$ cat src/rtl/dr_scan_drv.sv
// Single-rail to dual-rail scan driver for a return-to-spacer scan chain, plus capture tokens.
// Define DR_SCAN_PARITY_EN to add the parity output and the exp_parity check.
module dr_scan_drv #(
   parameter int CHAIN_LEN = 16,
   parameter int CNT_W     = 5
) (
   input  logic             C,
   input  logic             RN,
   input  logic             start,
   input  logic             mode,
   input  logic             sin,
   input  logic             sin_valid,
   output logic             sin_ready,
   output logic             SE_1,
   output logic             SE_0,
   output logic             SD_1,
   output logic             SD_0,
   output logic             SP,
   input  logic             SQ_1,
   input  logic             SQ_0,
   output logic             sout,
   output logic             sout_valid,
   output logic             busy,
   output logic             done,
   output logic             err,
   output logic [CNT_W-1:0] cnt,
`ifdef DR_SCAN_PARITY_EN
   output logic             parity,
   input  logic             exp_parity,
`endif
   output logic [2:0]       dbg_state_o
);

   localparam logic [2:0] ST_IDLE   = 3'd0;
   localparam logic [2:0] ST_SPACER = 3'd1;
   localparam logic [2:0] ST_DATA   = 3'd2;
   localparam logic [2:0] ST_CAPT   = 3'd3;
   localparam logic [2:0] ST_DONE   = 3'd4;

   localparam logic [CNT_W-1:0] LEN_C = CNT_W'(CHAIN_LEN);

   logic [2:0]       state_q, state_d;
   logic             mode_q, mode_d;
   logic [CNT_W-1:0] cnt_q, cnt_d;
   logic             err_q, err_d;
   logic [1:0]       se_q, se_d;
   logic [1:0]       sd_q, sd_d;
   logic             sp_q, sp_d;
   logic             sout_q, sout_d;
   logic             sout_valid_q, sout_valid_d;
   logic             done_q, done_d;
`ifdef DR_SCAN_PARITY_EN
   logic             parity_q, parity_d;
`endif

   logic sq_legal;
   logic sq_active;
   logic cnt_full;

   assign sq_legal  = SQ_1 ^ SQ_0;
   assign sq_active = SQ_1 | SQ_0;
   assign cnt_full  = (cnt_q >= LEN_C);

   // Handshake: a bit transfers on a rising edge where sin_valid and sin_ready are both high;
   // sin_ready only rises in SPACER while a shift still needs bits and mirrors sin_valid there.
   assign sin_ready = (state_q == ST_SPACER) && !mode_q && !cnt_full && sin_valid;

   always_comb begin
      state_d      = state_q;
      mode_d       = mode_q;
      cnt_d        = cnt_q;
      err_d        = err_q;
      sout_d       = sout_q;
      sout_valid_d = 1'b0;
      done_d       = 1'b0;
      se_d         = 2'b00;
      sd_d         = 2'b00;
      sp_d         = 1'b1;
`ifdef DR_SCAN_PARITY_EN
      parity_d     = parity_q;
`endif
      case (state_q)
         ST_IDLE: begin
            if (start) begin
               state_d = ST_SPACER;
               mode_d  = mode;
               cnt_d   = '0;
               err_d   = 1'b0;
`ifdef DR_SCAN_PARITY_EN
               parity_d = 1'b0;
`endif
            end
         end
         ST_SPACER: begin
            if (sq_active) err_d = 1'b1;
            if (!mode_q) begin
               if (cnt_full) begin
                  state_d = ST_DONE;
               end else if (sin_ready) begin
                  state_d = ST_DATA;
                  sd_d    = {sin, ~sin};
                  se_d    = 2'b10;
                  sp_d    = 1'b0;
               end
            end else if (cnt_q == '0) begin
               // Capture token: SE carries logic 0, SD stays at spacer.
               state_d = ST_CAPT;
               se_d    = 2'b01;
               sp_d    = 1'b0;
            end else begin
               state_d = ST_DONE;
            end
         end
         ST_DATA, ST_CAPT: begin
            if (sq_legal) begin
               sout_d       = SQ_1;
               sout_valid_d = 1'b1;
`ifdef DR_SCAN_PARITY_EN
               parity_d     = parity_q ^ SQ_1;
`endif
            end else begin
               err_d = 1'b1;
            end
            if (state_q == ST_CAPT) begin
               cnt_d = CNT_W'(1);
            end else if (!cnt_full) begin
               cnt_d = cnt_q + CNT_W'(1);
            end
            state_d = ST_SPACER;
         end
         ST_DONE: begin
            if (sq_active) err_d = 1'b1;
`ifdef DR_SCAN_PARITY_EN
            if (exp_parity != parity_q) err_d = 1'b1;
`endif
            done_d  = 1'b1;
            state_d = ST_IDLE;
         end
         default: begin
            state_d = ST_IDLE;
         end
      endcase
   end

   always_ff @(posedge C or negedge RN) begin
      if (!RN) begin
         state_q      <= ST_IDLE;
         mode_q       <= 1'b0;
         cnt_q        <= '0;
         err_q        <= 1'b0;
         se_q         <= 2'b00;
         sd_q         <= 2'b00;
         sp_q         <= 1'b1;
         sout_q       <= 1'b0;
         sout_valid_q <= 1'b0;
         done_q       <= 1'b0;
`ifdef DR_SCAN_PARITY_EN
         parity_q     <= 1'b0;
`endif
      end else begin
         state_q      <= state_d;
         mode_q       <= mode_d;
         cnt_q        <= cnt_d;
         err_q        <= err_d;
         se_q         <= se_d;
         sd_q         <= sd_d;
         sp_q         <= sp_d;
         sout_q       <= sout_d;
         sout_valid_q <= sout_valid_d;
         done_q       <= done_d;
`ifdef DR_SCAN_PARITY_EN
         parity_q     <= parity_d;
`endif
      end
   end

   assign {SE_1, SE_0} = se_q;
   assign {SD_1, SD_0} = sd_q;
   assign SP           = sp_q;
   assign sout         = sout_q;
   assign sout_valid   = sout_valid_q;
   assign done         = done_q;
   assign err          = err_q;
   assign cnt          = cnt_q;
   assign busy         = (state_q != ST_IDLE);
   assign dbg_state_o  = state_q;
`ifdef DR_SCAN_PARITY_EN
   assign parity       = parity_q;
`endif

endmodule

$ cat config.mk
export PLATFORM = asap7
export DESIGN_NAME = dr_scan_drv
export DESIGN_NICKNAME = d
export VERILOG_FILES = /design/src/rtl/dr_scan_drv.sv
export SDC_FILE = /design/constraint.sdc
export NUM_CORES = 1
export LEC_CHECK = 0
export BUFFER_PORTS_ARGS = -buffer_cell BUFx2_ASAP7_75t_R
export CAP_MARGIN = 20
export CORE_ASPECT_RATIO = 2
export CORE_MARGIN = 1
export CORE_UTILIZATION = 25
export CORNER = WC
export CTS_CLUSTER_SIZE = 30
export DETAILED_ROUTE_END_ITERATION = 8
export PLACE_DENSITY = 0.47
export SYNTH_ARGS = -nofsm -noshare
export SYNTH_HDL_FRONTEND = slang
export SYNTH_SLANG_ARGS = --single-unit
$ cat constraint.sdc
# times in ps, capacitances in fF
create_clock -name C -period 930 [get_ports C]
set_clock_uncertainty 10 [all_clocks]
set_input_delay 46.5 -clock C [delete_from_list [all_inputs] [get_ports C]]
set_output_delay 46.5 -clock C [all_outputs]
set_load 3 [all_outputs]
$ cat asap7_excerpts/config.mk
# Excerpt of asap7/config.mk
# The design's config.mk overrides what is set with ?=.
export DONT_USE_CELLS          = *x1p*_ASAP7* *xp*_ASAP7*
export DONT_USE_CELLS          += SDF* ICG*
export IO_PLACER_H             ?= M4
export IO_PLACER_V             ?= M5
export MIN_ROUTING_LAYER       ?= M2
export MIN_CLK_ROUTING_LAYER   ?= M4
export MAX_ROUTING_LAYER       ?= M7
$ cat asap7_excerpts/tech.lef
# Excerpt of asap7/lef/asap7_tech_1x_201209.lef
LAYER M1
  TYPE ROUTING ;
  DIRECTION VERTICAL ;
  PITCH 0.036 ;
  WIDTH 0.018 ;
END M1
LAYER M2
  TYPE ROUTING ;
  DIRECTION HORIZONTAL ;
  WIDTH 0.018 ;
  PITCH 0.045 0.036 ;
END M2
LAYER M3
  TYPE ROUTING ;
  DIRECTION VERTICAL ;
  PITCH 0.036 ;
  WIDTH 0.018 ;
END M3
LAYER M4
  TYPE ROUTING ;
  DIRECTION HORIZONTAL ;
  PITCH 0.048 ;
  WIDTH 0.024 ;
END M4
LAYER M5
  TYPE ROUTING ;
  DIRECTION VERTICAL ;
  PITCH 0.048 ;
  WIDTH 0.024 ;
END M5
LAYER M6
  TYPE ROUTING ;
  DIRECTION HORIZONTAL ;
  PITCH 0.064 ;
  WIDTH 0.032 ;
END M6
LAYER M7
  TYPE ROUTING ;
  DIRECTION VERTICAL ;
  PITCH 0.064 ;
  WIDTH 0.032 ;
  TYPE ROUTING ;
  DIRECTION VERTICAL ;
END M7
# Excerpt of asap7/lef/asap7sc7p5t_28_R_1x_220121a.lef
SITE asap7sc7p5t
  CLASS CORE ;
  SIZE 0.054 BY 0.270 ;
END asap7sc7p5t
$ cat asap7_excerpts/setRC.tcl
# Excerpt of asap7/setRC.tcl
# Resistance in kohm and capacitance in fF, per um of wire. Final timing uses extracted values instead.
set_layer_rc -layer M2 -resistance 4.62311E-02 -capacitance 1.84542E-01
set_layer_rc -layer M3 -resistance 3.63251E-02 -capacitance 1.53955E-01
set_layer_rc -layer M4 -resistance 2.03083E-02 -capacitance 1.89434E-01
set_layer_rc -layer M5 -resistance 1.93005E-02 -capacitance 1.71593E-01
set_layer_rc -layer M6 -resistance 1.18619E-02 -capacitance 1.76146E-01
set_layer_rc -layer M7 -resistance 1.25311E-02 -capacitance 1.47030E-01
set_wire_rc -signal -resistance 3.23151E-02 -capacitance 1.73323E-01
set_wire_rc -clock -resistance 5.13971E-02 -capacitance 1.44549E-01
$ cat asap7_excerpts/cells.lib
/* An excerpt, not the whole library; the values are those that the flow read. Cells: for some kinds
   of gate, the type with the most total area after synthesis (run 1). It also covers part of the
   worst setup path after synthesis (run 1). Delay tables are given for some arcs of that path. The
   other tables are samples, cut to their first index points. Units and nominal conditions, the same
   in each file, are given once. Other cells, attributes and tables are omitted. */
/* asap7/lib/NLDM/asap7sc7p5t_INVBUF_RVT_SS_nldm_220122.lib.gz */
library (asap7sc7p5t_INVBUF_RVT_SS_nldm_211120) {
  delay_model : table_lookup;
  capacitive_load_unit (1,ff);
  leakage_power_unit : "1pW";
  time_unit : "1ps";
  voltage_unit : "1V";
  nom_temperature : 100;
  nom_voltage : 0.63;
  operating_conditions (PVT_0P63V_100C) {
    process : 1;
    temperature : 100;
    voltage : 0.63;
  }
  cell (INVx1_ASAP7_75t_R) {
    area : 0.04374;
    leakage_power () {
      value : 707.158;
    }
    pin (Y) {
      direction : output;
      function : "!A";
    }
    pin (A) {
      direction : input;
      capacitance : 0.578766;
    }
  }
}
/* asap7/lib/NLDM/asap7sc7p5t_SEQ_RVT_SS_nldm_220123.lib */
library (asap7sc7p5t_SEQ_RVT_SS_nldm_220123) {
  lu_table_template (delay_template_7x7) {
    variable_1 : input_net_transition;
    variable_2 : total_output_net_capacitance;
  }
  power_lut_template (passive_power_template_7x1) {
    variable_1 : input_transition_time;
  }
  cell (DFFASRHQNx1_ASAP7_75t_R) {
    area : 0.37908;
    leakage_power () {
      value : 4004.39;
    }
    pin (QN) {
      direction : output;
      function : "IQN";
      timing () {
        related_pin : "CLK";
        timing_sense : non_unate;
        timing_type : rising_edge;
        cell_fall (delay_template_7x7) {
          index_1 ("5, 10, 20, 40, 80, 160, 320");
          index_2 ("0.72, 1.44, 2.88, 5.76, 11.52, 23.04, 46.08");
          values ( \
            "80.3453, 89.6984, 103.894, 124.444, 157.11, 215.258, 327.35", \
            "82.1774, 91.5516, 105.75, 126.286, 158.988, 217.08, 329.112", \
            "85.879, 95.2297, 109.433, 129.978, 162.66, 220.817, 332.963", \
            "92.7843, 102.134, 116.347, 136.878, 169.595, 227.733, 339.94", \
            "103.8, 113.186, 127.4, 147.952, 180.674, 238.76, 350.848", \
            "119.48, 128.851, 143.06, 163.615, 196.357, 254.443, 366.515", \
            "141.763, 151.05, 165.217, 185.76, 218.484, 276.574, 388.898" \
          );
        }
      }
    }
    pin (CLK) {
      direction : input;
      capacitance : 0.433982;
      internal_power () {
        when : "(!D * !RESETN * !SETN * !QN)";
        rise_power (passive_power_template_7x1) {
          index_1 ("5, 10");
          values ( \
            "0.212268, 0.210696" \
          );
        }
      }
    }
    pin (D) {
      direction : input;
      capacitance : 0.527811;
    }
    pin (RESETN) {
      direction : input;
      capacitance : 0.704025;
    }
    pin (SETN) {
      direction : input;
      capacitance : 1.02641;
    }
    ff (IQN,IQNN) {
      clear : "!SETN";
      clocked_on : "CLK";
      next_state : "!D";
      preset : "!RESETN";
    }
  }
}
/* asap7/lib/NLDM/asap7sc7p5t_SIMPLE_RVT_SS_nldm_211120.lib.gz */
library (asap7sc7p5t_SIMPLE_RVT_SS_nldm_211120) {
  lu_table_template (delay_template_7x7_x1) {
    variable_1 : input_net_transition;
    variable_2 : total_output_net_capacitance;
  }
  cell (AND3x1_ASAP7_75t_R) {
    area : 0.08748;
    leakage_power () {
      value : 1507.8;
    }
    pin (Y) {
      direction : output;
      function : "(A * B * C)";
    }
    pin (A) {
      direction : input;
      capacitance : 0.548668;
    }
    pin (B) {
      direction : input;
      capacitance : 0.511133;
    }
    pin (C) {
      direction : input;
      capacitance : 0.510343;
    }
  }
  cell (AND4x1_ASAP7_75t_R) {
    area : 0.10206;
    pin (Y) {
      direction : output;
      function : "(A * B * C * D)";
      timing () {
        related_pin : "D";
        timing_sense : positive_unate;
        timing_type : combinational;
        cell_rise (delay_template_7x7_x1) {
          index_1 ("5, 10, 20, 40, 80, 160, 320");
          index_2 ("0.72, 1.44, 2.88, 5.76, 11.52, 23.04, 46.08");
          values ( \
            "43.3914, 49.9069, 60.9127, 80.4772, 117.769, 191.556, 338.79", \
            "44.5257, 51.027, 62.0362, 81.602, 118.901, 192.684, 339.922", \
            "46.4281, 52.9465, 63.9305, 83.499, 120.806, 194.587, 341.828", \
            "49.7909, 56.275, 67.2258, 86.797, 124.097, 197.876, 345.118", \
            "55.1889, 61.8948, 73.0476, 92.7274, 130.075, 203.869, 351.122", \
            "63.6365, 70.4757, 81.997, 101.987, 139.692, 213.554, 360.796", \
            "76.2122, 83.6439, 95.6035, 116.203, 154.206, 228.543, 376.109" \
          );
        }
      }
    }
    pin (A) {
      direction : input;
      capacitance : 0.553061;
    }
    pin (B) {
      direction : input;
      capacitance : 0.510941;
    }
    pin (C) {
      direction : input;
      capacitance : 0.507309;
    }
    pin (D) {
      direction : input;
      capacitance : 0.526481;
    }
  }
  cell (NOR2x1_ASAP7_75t_R) {
    area : 0.08748;
    leakage_power () {
      value : 1352.53;
    }
    pin (Y) {
      direction : output;
      function : "(!A * !B)";
    }
    pin (A) {
      direction : input;
      capacitance : 0.940205;
    }
    pin (B) {
      direction : input;
      capacitance : 0.955654;
    }
  }
}
# After elaboration in Yosys (flattened, before gate mapping)
# Index checks and enable logic that the tools add are counted.
# classes
eq_ne,9
mux,31
addsub,1
order_cmp,1
n_reduce_logical,17
n_bitwise,3
# op_table
op,n
two-way mux 2 bit,8
two-way mux 3 bit,5
two-way mux 5 bit,3
two-way mux 1 bit,12
case mux 5 bit (2 select lines),1
case mux 3 bit (3 select lines),1
== test 3 x 2 -> 1 bit (second input constant),2
AND reduction 2 bit,3
nonzero test 3 bit,2
adder 5 x 1 -> 5 bit (second input constant),1
greater-or-equal comparator 5 bit (second input constant),1
logical NOT 5 bit,1
!= test 2 bit (second input constant),2
!= test 4 bit (second input constant),1
AND reduction 4 bit,1
OR reduction 2 bit,2
== test 3 x 1 -> 1 bit (second input constant),1
== test 3 bit (second input constant),1
logical AND 1 bit,3
logical NOT 3 bit,1
!= test 3 bit (second input constant),1
case mux 1 bit (3 select lines),1
AND reduction 3 bit,1
logical NOT 1 bit,2
5 further kinds,5
# totals
inputBits,8
wordCells,72
output_inout_bits,19
reg_bits,18

# Longest topological paths before layout
# Gate-level depths: netlist (run 1).
# logic_depth
ltp_word,8
depth_mapped,6

# Least setup slack after synthesis (run 1)
# Ideal clock, no wire load.
# synth_path
kind,register -> register
start,"register state_q[0], in the netlist dbg_state_o[0]"
end,"register state_q[1], in the netlist dbg_state_o[1]"
arrival_ps,315.3
slack_ps,571.5
setup_ps,33.3
path_buffers,2
required_time_ps,886.7
stages_incl_launch_ff,7
synth_period_minus_slack_ps,358.5
cell_sequence,DFFASRHQNx1 -> BUFx12f -> INVx4 -> AND3x1 -> AND4x1 -> BUFx4f -> OR2x6
# synth_via
elab_chain_len,6
# synth_rtl
item,line,rtl
start: declaration,42,"logic [2:0] state_q, state_d;"
start signal: assignment,161,state_q <= state_d;
== test 3 x 1 -> 1 bit,66,assign sin_ready = (state_q == ST_SPACER) && !mode_q && !cnt_full && sin_valid;
logical AND 1 bit (3 in series),66,
named net sin_ready,13,"output logic sin_ready,"
!= test 4 bit (no source line),-,
AND reduction 2 bit (no source line),-,
# The timed path passes the listed nets, and every way through them passes these cells.
# A chain may end at the register's enable or synchronous reset.

# Final worst setup path (run 1)
# layout_path
start,"register state_q[1], in the netlist dbg_state_o[1]"
end,output sin_ready
# layout_via
elab_chain_len,4
# layout_rtl
item,line
== test 3 x 1 -> 1 bit,66
logical AND 1 bit (3 in series),66
end: declaration,13
# Every way passes these cells.

# Cells and area after synthesis (run 1), for the excerpt's cell types
# synth_cells_by_type
cell_type,n,total_area_um2
DFFASRHQNx1,18,6.823
INVx1,20,0.875
NOR2x1,7,0.612
AND3x1,6,0.525
AND4x1,1,0.102
types not in the excerpt (25),49,5.788
all cells,101,14.726

# Worst setup path after synthesis (run 1), arc by arc
# Ideal clock, no wire load.
# synth_path_start
kind,register -> register
launch_clock_arrival_ps,0.0
# synth_path_arcs
cell_type,arc,edges,input_transition_ps,load_cap_fF,arc_delay_ps
DFFASRHQNx1,CLK to QN,rise to fall,0.0,2.17,95.1
BUFx12f,A to Y,fall to fall,52.6,6.05,39.2
INVx4,A to Y,fall to rise,14.5,4.36,15.1
AND3x1,A to Y,rise to rise,19.5,1.58,43.1
AND4x1,D to Y,rise to rise,31.9,0.95,50.5
BUFx4f,A to Y,rise to rise,27.6,7.22,39.0
OR2x6,A to Y,rise to rise,31.6,0.53,33.2
# synth_capture
arrival_ps,315.3
required_time_ps,886.7
slack_ps,571.5

==> key figures, run 1 <==
Outcome
  • Outcome: complete, no violations

Clock network
  • Htree depth: 1
  • CTS tree: done
  • Resized cells post-CTS: 0
  • Clk root buf: BUFx2
  • Max Root-Sink Buffers: 2
  • Reg clk slew, reported paths: 48 ps
  • Later-pin clock latency in the skew report: 69 ps
  • Clock sinks: 18
  • Inserted Clock Buffers: 3

Power and ir drop
  • Peak supply drop: 1880 uV
  • Leakage power: 185 nW
  • PwrDens: 4000 mW/mm^2
  • Overall power: 0.0000771 W

Placement
  • Worst slack at placement: 499 ps
  • DP Area: 18.5 um^2
  • GP Congestion: 0.484
  • # port buffers: 26
  • Post-DP HPWL: 238 um

Global routing
  • Total global routing overflow: 0
  • Total track usage: 3.95%
  • Largest net degree at the start of global routing: 12
  • Vias in the first global route: 980
  • First-pass GRT wire length: 473 um

Worst setup path
  • Startpoint Class: register
  • Critical path peak fanout: 10
  • Critical path's largest stage delay: 180 ps
  • CP Data Arrival Time: 457 ps
  • Critical Path RT: 874 ps
  • Worst setup path class: reg2out
  • Crit-path slowest cell: DFFASRHQNx1
  • CP Capture Type: output pin
  • Crit-path cells: AND3x1 -> AND4x1 -> BUFx2

STA
  • Final period util: 55.3%
  • Setup TNS: 0 ps
  • Setup repair after global routing missed its margin: false
  • Fin crit period: 514 ps
  • Rel. slew slack: 35.4%
  • Hold Vio Cnt, Final: 0
  • Setup-failing EPs final: 0
  • Least-Margin Pin Slew: 207 ps
  • Final slew viol count: 0
  • Fmax: 1.95 GHz
  • Final WS setup: 416 ps

Synth
  • Xor/xnor cell area share of the yosys netlist: 1.09%
  • Adder-cell share of the synthesized area: 0%
  • Mapped Cells: 101
  • Syn Area/Cell: 0.146 um^2
  • Largest family of logic cells by synthesized area: simple AND/OR/NAND/NOR gates
  • Post-synth ARST share: 100%
  • Synth Warn #: 1
  • Register bit total from synthesis: 18
  • Post-Syn Area: 14.7 um^2
  • Compound-cell area share of the yosys netlist: 13.9%
  • Seq/Total Area, Yosys: 46.3%
  • Simple-gate share of the synthesized area: 22.9%
  • Commonest register cell after synthesis: DFFASRHQNx1
  • Synth unique cells: 30

Detailed routing
  • DR vias/cell: 4.79
  • Routed wire length: 300 um
  • DRC: 0
  • DR vias: 1074
  • DRT Pass-1 Iters: 2
  • DRT iter0 DRCs: 25
  • Drt wl/cell: 1.34 um
  • Routed Antenna Nets: 0

Floorplanning
  • Die X: 7.43 um
  • Die height: 12.9 um
  • Placeable Area: 56.9 um^2
  • Die Area: 95.4 um^2
  • Starting Density: 25.9%
  • I/O pins: 27
  • Rows: 39

Flow run
  • Max-cap violations: 0

Cells and area
  • Number of inserted diodes: 0
  • Final instance area: 19.3 um^2
  • Layout cell share with drive strength beyond 1: 36.3%
  • Area growth syn-to-layout: 30.8%
  • NumNets Final: 155

Worst hold path
  • Worst hold path type: in2async
==> timing repair <==
item	CTS	global route
setup buffers	0	0
setup endpoints to repair	0	0
hold buffers	5	0
endpoints found under the hold margin	21	0
==> logic make-up after synthesis <==
group,Yosys count
AOI/OAI and AO/OA,18
DFF,18
other,1
and+or+nand+nor,34
buffers and inverters,29
xor gates and xnor gates,1
==> metal layers <==
| metal | global-route usage (%) | wire length (um) |
|---|---|---|
| M2 | 7.02 | 98 |
| M3 | 8.87 | 163 |
| M4 | 1.01 | 20 |
| M5 | 2.21 | 17 |
| M6 | 0 | 0 |
| M7 | 0 | 0 |
==> placed cells by master (no fill, tap or decap), drive strengths merged, types with 2 or more instances in the layout <==
| cell type | count |
|---|---|
| AND4 | 3 |
| AO21 | 7 |
| OAI22 | 2 |
| INV | 22 |
| AND5 | 3 |
| AND3 | 6 |
| OAI21 | 2 |
| AND2 | 5 |
| NAND2 | 5 |
| OA22 | 2 |
| OA211 | 2 |
| DFFASRHQN | 18 |
| BUF | 35 |
| TIEHI | 18 |
| NOR2 | 7 |
| OR3 | 3 |
==> state kept, by name, indices dropped and copies added (netlist names) <==
register / cells
done: 1
sout_valid: 1
sd_q: 2
dbg_state_o: 3
se_q: 2
SP: 1
mode_q: 1
cnt: 5
err: 1
sout: 1
==> worst max-delay path: cells and delay by family, from the launching register on <==
| family | cells | cell delay, ps |
|---|---|---|
| buffers and inverters | 1 | 55 |
| and+or+nand+nor | 2 | 153 |
| DFF | 1 | 180 |
==> per-stage QoR <==
stage               hold WS [ps]  instances  utilization, %
floorplan                  -6.34        118               -
global placement            61.8        215            32.5
detailed placement          62.4        215            32.5
CTS                         8.69        224            33.9
global route                6.21        224            33.9
finish                      7.84        224            33.9
==> final cells by class <==
type,count,area (um^2)
tie,18,0.787
sequential,18,6.82
inverter,22,1.15
multi-input combinational,53,5.57
tap,78,2.27
fill,322,37.6
clock buffer,4,0.394
timing repair buffer,31,2.26
==> worst paths after layout <==
kind | startpoint | to | slack (ps) | cells past startpoint
worst max-delay path | dbg_state_o[1]$_DFFE_PN0P_ | sin_ready | 416 | 3
worst max register to register | dbg_state_o[1]$_DFFE_PN0P_ | cnt[2]$_DFFE_PN0P_ | 515 | 4
worst min register to register | cnt[1]$_DFFE_PN0P_ | cnt[1]$_DFFE_PN0P_ | 91 | 1
worst min-delay path | RN | done$_DFF_PN0_ | 8 | 3
max in group asynchronous | RN | cnt[4]$_DFFE_PN0P_ | 809 | 4
min in group C | sin_valid | se_q[1]$_DFF_PN0_ | 8 | 2
==> power by group <==
group | total [W] | switching (W) | leakage (nW) | internal [W]
Sequential | 0.0000265 | 0.00000587 | 38.3 | 0.0000206
Clock | 0.0000111 | 0.00000566 | 6.13 | 0.00000542
Combinational | 0.0000395 | 0.0000211 | 140 | 0.0000182
==> synth_stat cells (2+ instances only) <==
cell,count,area [um^2]
AO21x2,2,0.204
OA22x2,2,0.292
OA211x2,2,0.233
NAND2x1,5,0.437
OR3x1,3,0.262
AND4x2,2,0.233
AND5x1,3,0.350
AND2x4,2,0.292
AND2x2,3,0.262
INVx1,20,0.875
BUFx6f,2,0.292
AO21x1,5,0.437
OAI22x1,2,0.292
BUFx4f,2,0.233
NOR2x1,7,0.612
OAI21x1,2,0.233
DFFASRHQNx1,18,6.82
BUFx12f,2,0.525
AND3x1,6,0.525
No activity file was read; power rests on OpenSTA's default activity.
==> run 2, diff against run 1 <==
clock period = 510 ps   (was 930 ps; I/O delays follow)
==> key figures, run 2 (synthesis gave the netlist of run 1 again) <==
Outcome
  • Outcome: finished with violations
  • Failing checks: negative hold slack

Global routing
  • Vias in the first global route: 995
  • Largest net degree at the start of global routing: 19
  • Total global routing overflow: 0
  • Total track usage: 4.04%
  • First-pass GRT wire length: 485 um

Power and ir drop
  • Clk pwr share: 14.4%
  • Leakage power: 190 nW
  • Combinational Power Share: 52.2%
  • P_int: 0.0000812 W
  • NetSw: 0.0000597 W
  • PwrDens: 7190 mW/mm^2
  • Switch share: 42.3%
  • Reg power frac: 33.4%
  • Peak supply drop: 2720 uV

Cells and area
  • Reg area: 6.82 um^2
  • Max reg flops: 5
  • NumNets Final: 160
  • FILL cells: 311
  • Fin util: 34.5%
  • Area growth syn-to-layout: 33.3%
  • Layout cell share with drive strength beyond 1: 38.4%
  • Number of inserted diodes: 0
  • Multi-input gate area in the final layout: 5.57 um^2
  • Most frequent cells in the layout: BUFx2, INVx1, DFFASRHQNx1, TIEHIx1, NOR2x1
  • Commonest non-fill, non-tap cell in the layout: BUFx2

Clock network
  • Inserted Clock Buffers: 3
  • CTS tree: done
  • Max Root-Sink Buffers: 2
  • Reg clk slew, reported paths: 50 ps
  • Htree depth: 1
  • Clock sinks: 18
  • Later-pin clock latency in the skew report: 68 ps
  • Resized cells post-CTS: 0
  • Clk root buf: BUFx2

Worst hold path
  • Worst hold path type: in2async

STA
  • Final slew viol count: 0
  • Rel. slew slack: 51.6%
  • Fmax: 2.14 GHz
  • Setup TNS: 0 ps
  • Fin crit period: 467 ps
  • Setup-failing EPs final: 0
  • Hold Vio Cnt, Final: 2
  • Setup repair after global routing missed its margin: false
  • Final period util: 91.5%
  • Worst hold slack: -0.254 ps
  • Least-Margin Pin Slew: 155 ps

Floorplanning
  • I/O pins: 27
  • Die X: 7.43 um
  • Starting Density: 25.9%
  • Rows: 39
  • Die Area: 95.4 um^2
  • Die height: 12.9 um
  • Placeable Area: 56.9 um^2

Detailed routing
  • Routed Antenna Nets: 0
  • DRC: 0
  • DR vias: 1032
  • DRT iter0 DRCs: 37
  • DRT Pass-1 Iters: 2
  • Routed wire length: 302 um
  • DR vias/cell: 4.51
  • Drt wl/cell: 1.32 um

Worst setup path
  • CP Capture Type: output pin
  • Worst setup path class: reg2out
  • Startpoint Class: register
  • CP Data Arrival Time: 431 ps
  • Critical path peak fanout: 6
  • Critical Path RT: 475 ps

Placement
  • GP Congestion: 0.489
  • Post-DP HPWL: 245 um
  • # port buffers: 26

Flow run
  • Max-cap violations: 0
==> run 2: layer usage <==
| layer | vias up | wire length [um] | global-route usage (%) |
|---|---|---|---|
| M7 | - | 0 | 0 |
| M6 | 0 | 0 | 0 |
| M5 | 0 | 19 | 2.42 |
| M4 | 19 | 13 | 1.05 |
| M3 | 44 | 166 | 8.90 |
| M2 | 563 | 102 | 7.26 |
| M1 | 406 | - | - |
==> run 2: power by group through the flow <==
| stage | clock [W] | combinational (W) | sequential [W] |
|---|---|---|---|
| 2_1_floorplan | 0 | 0.0000731 | 0.0000432 |
| 3_3_place_gp | 0 | 0.0000733 | 0.0000478 |
| 3_5_place_dp | 0 | 0.0000736 | 0.0000482 |
| 4_1_cts | 0.0000209 | 0.0000746 | 0.0000473 |
| 5_1_grt | 0.0000221 | 0.0000774 | 0.0000479 |
| 6_report | 0.0000203 | 0.0000736 | 0.0000472 |
==> run 2: layout make-up <==
cell class / instances / share of cell area (%)
clock buffer: 4 / 2.01
inverter: 22 / 5.87
multi-input combinational: 53 / 28.4
sequential: 18 / 34.8
tap: 78 / 11.6
tie: 18 / 4.01
timing repair buffer: 36 / 13.4
==> run 2: worst max-delay path, stage by stage, from the launching register on <==
cell         delay, ps
DFFASRHQNx1        158
AND3x1              65
AND4x1              83
BUFx2               55
==> run 2: worst paths after layout <==
check                                                start                   end  depth (start not counted)  slack [ps]
worst min register to register          cnt[1]$_DFFE_PN0P_    cnt[1]$_DFFE_PN0P_                          1          90
max in group asynchronous                               RN          SP$_DFF_PN1_                          3         418
worst min-delay path                                    RN  sout_valid$_DFF_PN0_                          3        -0.3
worst max-delay path            dbg_state_o[1]$_DFFE_PN0P_             sin_ready                          3          43
worst max register to register  dbg_state_o[1]$_DFFE_PN0P_    cnt[2]$_DFFE_PN0P_                          4         122
min in group C                                        SQ_0  sout_valid$_DFF_PN0_                          3          10
==> run 2: what timing repair did <==
item / CTS / global route
hold endpoints to repair: 24 / 1
setup buffers: 0 / 0
hold buffers: 8 / 1
==> run 2: per-stage QoR <==
stage                     instance area [um^2]  cells  power, W  worst slack (ps)
after CTS                                 19.6    228  0.000143              38.8
after floorplan                           15.5    118  0.000116               151
after detailed placement                  18.6    216  0.000122               125
after global routing                      19.6    229  0.000147              25.0
after global placement                    18.6    216  0.000121               128
final                                     19.6    229  0.000141              43.4
==> run 3, diff against run 2 <==
CELL_PAD_IN_SITES_DETAIL_PLACEMENT = 1   (was unset)
CELL_PAD_IN_SITES_GLOBAL_PLACEMENT = 1   (was unset)
PLACE_DENSITY = 0.55   (was 0.47)
==> key figures, run 3 (synthesis gave the netlist of run 1 again) <==
Worst setup path
  • Critical Path RT: 475 ps
  • CP dominant cell by count: BUFx2
  • Critical path's largest stage delay: 89 ps
  • CP Data Arrival Time: 426 ps
  • Crit-path cells: BUFx2 -> AND3x1 -> AND4x1 -> BUFx2
  • Critical path peak fanout: 10
  • Worst setup path class: reg2out
  • Crit-path slowest cell: DFFASRHQNx1
  • Startpoint Class: register
  • CP Capture Type: output pin
  • R2R Setup Slk: 123 ps

Global routing
  • Largest net degree at the start of global routing: 19
  • Total track usage: 4.27%
  • Vias in the first global route: 1118
  • Total global routing overflow: 0
  • First-pass GRT wire length: 510 um

STA
  • Final period util: 90.5%
  • Setup repair after global routing missed its margin: false
  • Hold Vio Cnt, Final: 0
  • Worst hold slack: 7.35 ps
  • Fmax: 2.17 GHz
  • Setup-failing EPs final: 0
  • Least-Margin Pin Slew: 134 ps
  • Rel. slew slack: 58.3%
  • Final WS setup: 48.3 ps
  • Final slew viol count: 0
  • Fin crit period: 462 ps
  • Setup TNS: 0 ps

Placement
  • # port buffers: 26
  • Worst slack at placement: 126 ps
  • Post-DP HPWL: 255 um
  • Placed instance count: 216
  • GP Congestion: 0.486

Clock network
  • Max Root-Sink Buffers: 2
  • Reg clk slew, reported paths: 50 ps
  • Clk root buf: BUFx2
  • CTS tree: done
  • Inserted Clock Buffers: 3
  • Clock sinks: 18
  • Htree depth: 1
  • Later-pin clock latency in the skew report: 68 ps

Cells and area
  • Most frequent cells in the layout: BUFx2, INVx1, DFFASRHQNx1, TIEHIx1, NOR2x1
  • Layout cell share with drive strength beyond 1: 38.8%
  • Number of inserted diodes: 0
  • NumNets Final: 161
  • Area growth syn-to-layout: 33.8%
  • Max reg flops: 5
  • Non-Filler Instances: 230
  • Commonest non-fill, non-tap cell in the layout: BUFx2
  • FILL cells: 371

Detailed routing
  • DRT Pass-1 Iters: 2
  • M3 wire len: 183 um
  • Routed wire length: 320 um
  • DRC: 0
  • DR vias: 1026
  • WL M4: 22 um
  • Drt wl/cell: 1.39 um
  • DR vias/cell: 4.46
  • DRT iter0 DRCs: 47
  • Wl on M2: 98 um
  • Routed Antenna Nets: 0

Power and ir drop
  • Overall power: 0.000141 W
  • Peak supply drop: 2340 uV
  • Leakage power: 190 nW
  • PwrDens: 7170 mW/mm^2

Floorplanning
  • Die Area: 95.4 um^2
  • I/O pins: 27
  • Rows: 39
  • Die X: 7.43 um
  • Die height: 12.9 um
  • Placeable Area: 56.9 um^2
  • Starting Density: 25.9%

Worst hold path
  • Worst hold path type: in2reg

Outcome
  • Outcome: complete, no violations

Flow run
  • Max-cap violations: 0
## run 3: worst max-delay path: cells and delay by family (launching register included)
family,cells,cell delay [ps]
buf+inv,2,124
flops,1,89
simple gates,2,143
## run 3: layout make-up
type	instances	area (um^2)	share of cell area [%]
inverters	22	1.15	5.85
repair buffers	37	2.70	13.7
tie cells	18	0.787	4.00
flip-flops and latches	18	6.82	34.6
well taps	78	2.27	11.5
multi-input cells	53	5.57	28.3
clock buffers	4	0.394	2.00
## run 3: through the flow
step                      cell area [um^2]  utilization (%)
after detailed placement              18.6             32.7
after floorplan                       15.5                -
after global routing                  19.7             34.6
after CTS                             19.6             34.5
final                                 19.7             34.6
after global placement                18.6             32.7
## run 3: final timing paths
| check | startpoint | to | cells past startpoint |
|---|---|---|---|
| worst max register to register | dbg_state_o[2]$_DFFE_PN0P_ | cnt[4]$_DFFE_PN0P_ | 4 |
| max in group asynchronous | RN | SP$_DFF_PN1_ | 4 |
| worst min-delay path | SQ_0 | sout_valid$_DFF_PN0_ | 3 |
| worst max-delay path | dbg_state_o[1]$_DFFE_PN0P_ | sin_ready | 4 |
| min in group asynchronous | RN | cnt[4]$_DFFE_PN0P_ | 4 |
| worst min register to register | cnt[1]$_DFFE_PN0P_ | cnt[1]$_DFFE_PN0P_ | 1 |
## run 3: power breakdown
part           internal [W]  switching, W
clock network    0.00000988     0.0000105
registers         0.0000376    0.00000688
logic             0.0000334     0.0000428
total             0.0000809     0.0000602
## run 3: timing repair
| action | CTS | global route |
|---|---|---|
| endpoints found under the hold margin | 24 | 1 |
| setup buffers | 0 | 0 |
| hold buffers | 9 | 1 |
| resized for setup | 0 | 0 |
## run 3: per-layer routing
metal | global-route usage (%) | up-vias | share of wire, %
M7 | 0 | - | 0
M6 | 0 | 0 | 0
M5 | 2.25 | 0 | 4.7
M4 | 1.47 | 18 | 6.9
M3 | 10.2 | 48 | 57
M2 | 6.69 | 552 | 31
M1 | - | 408 | -
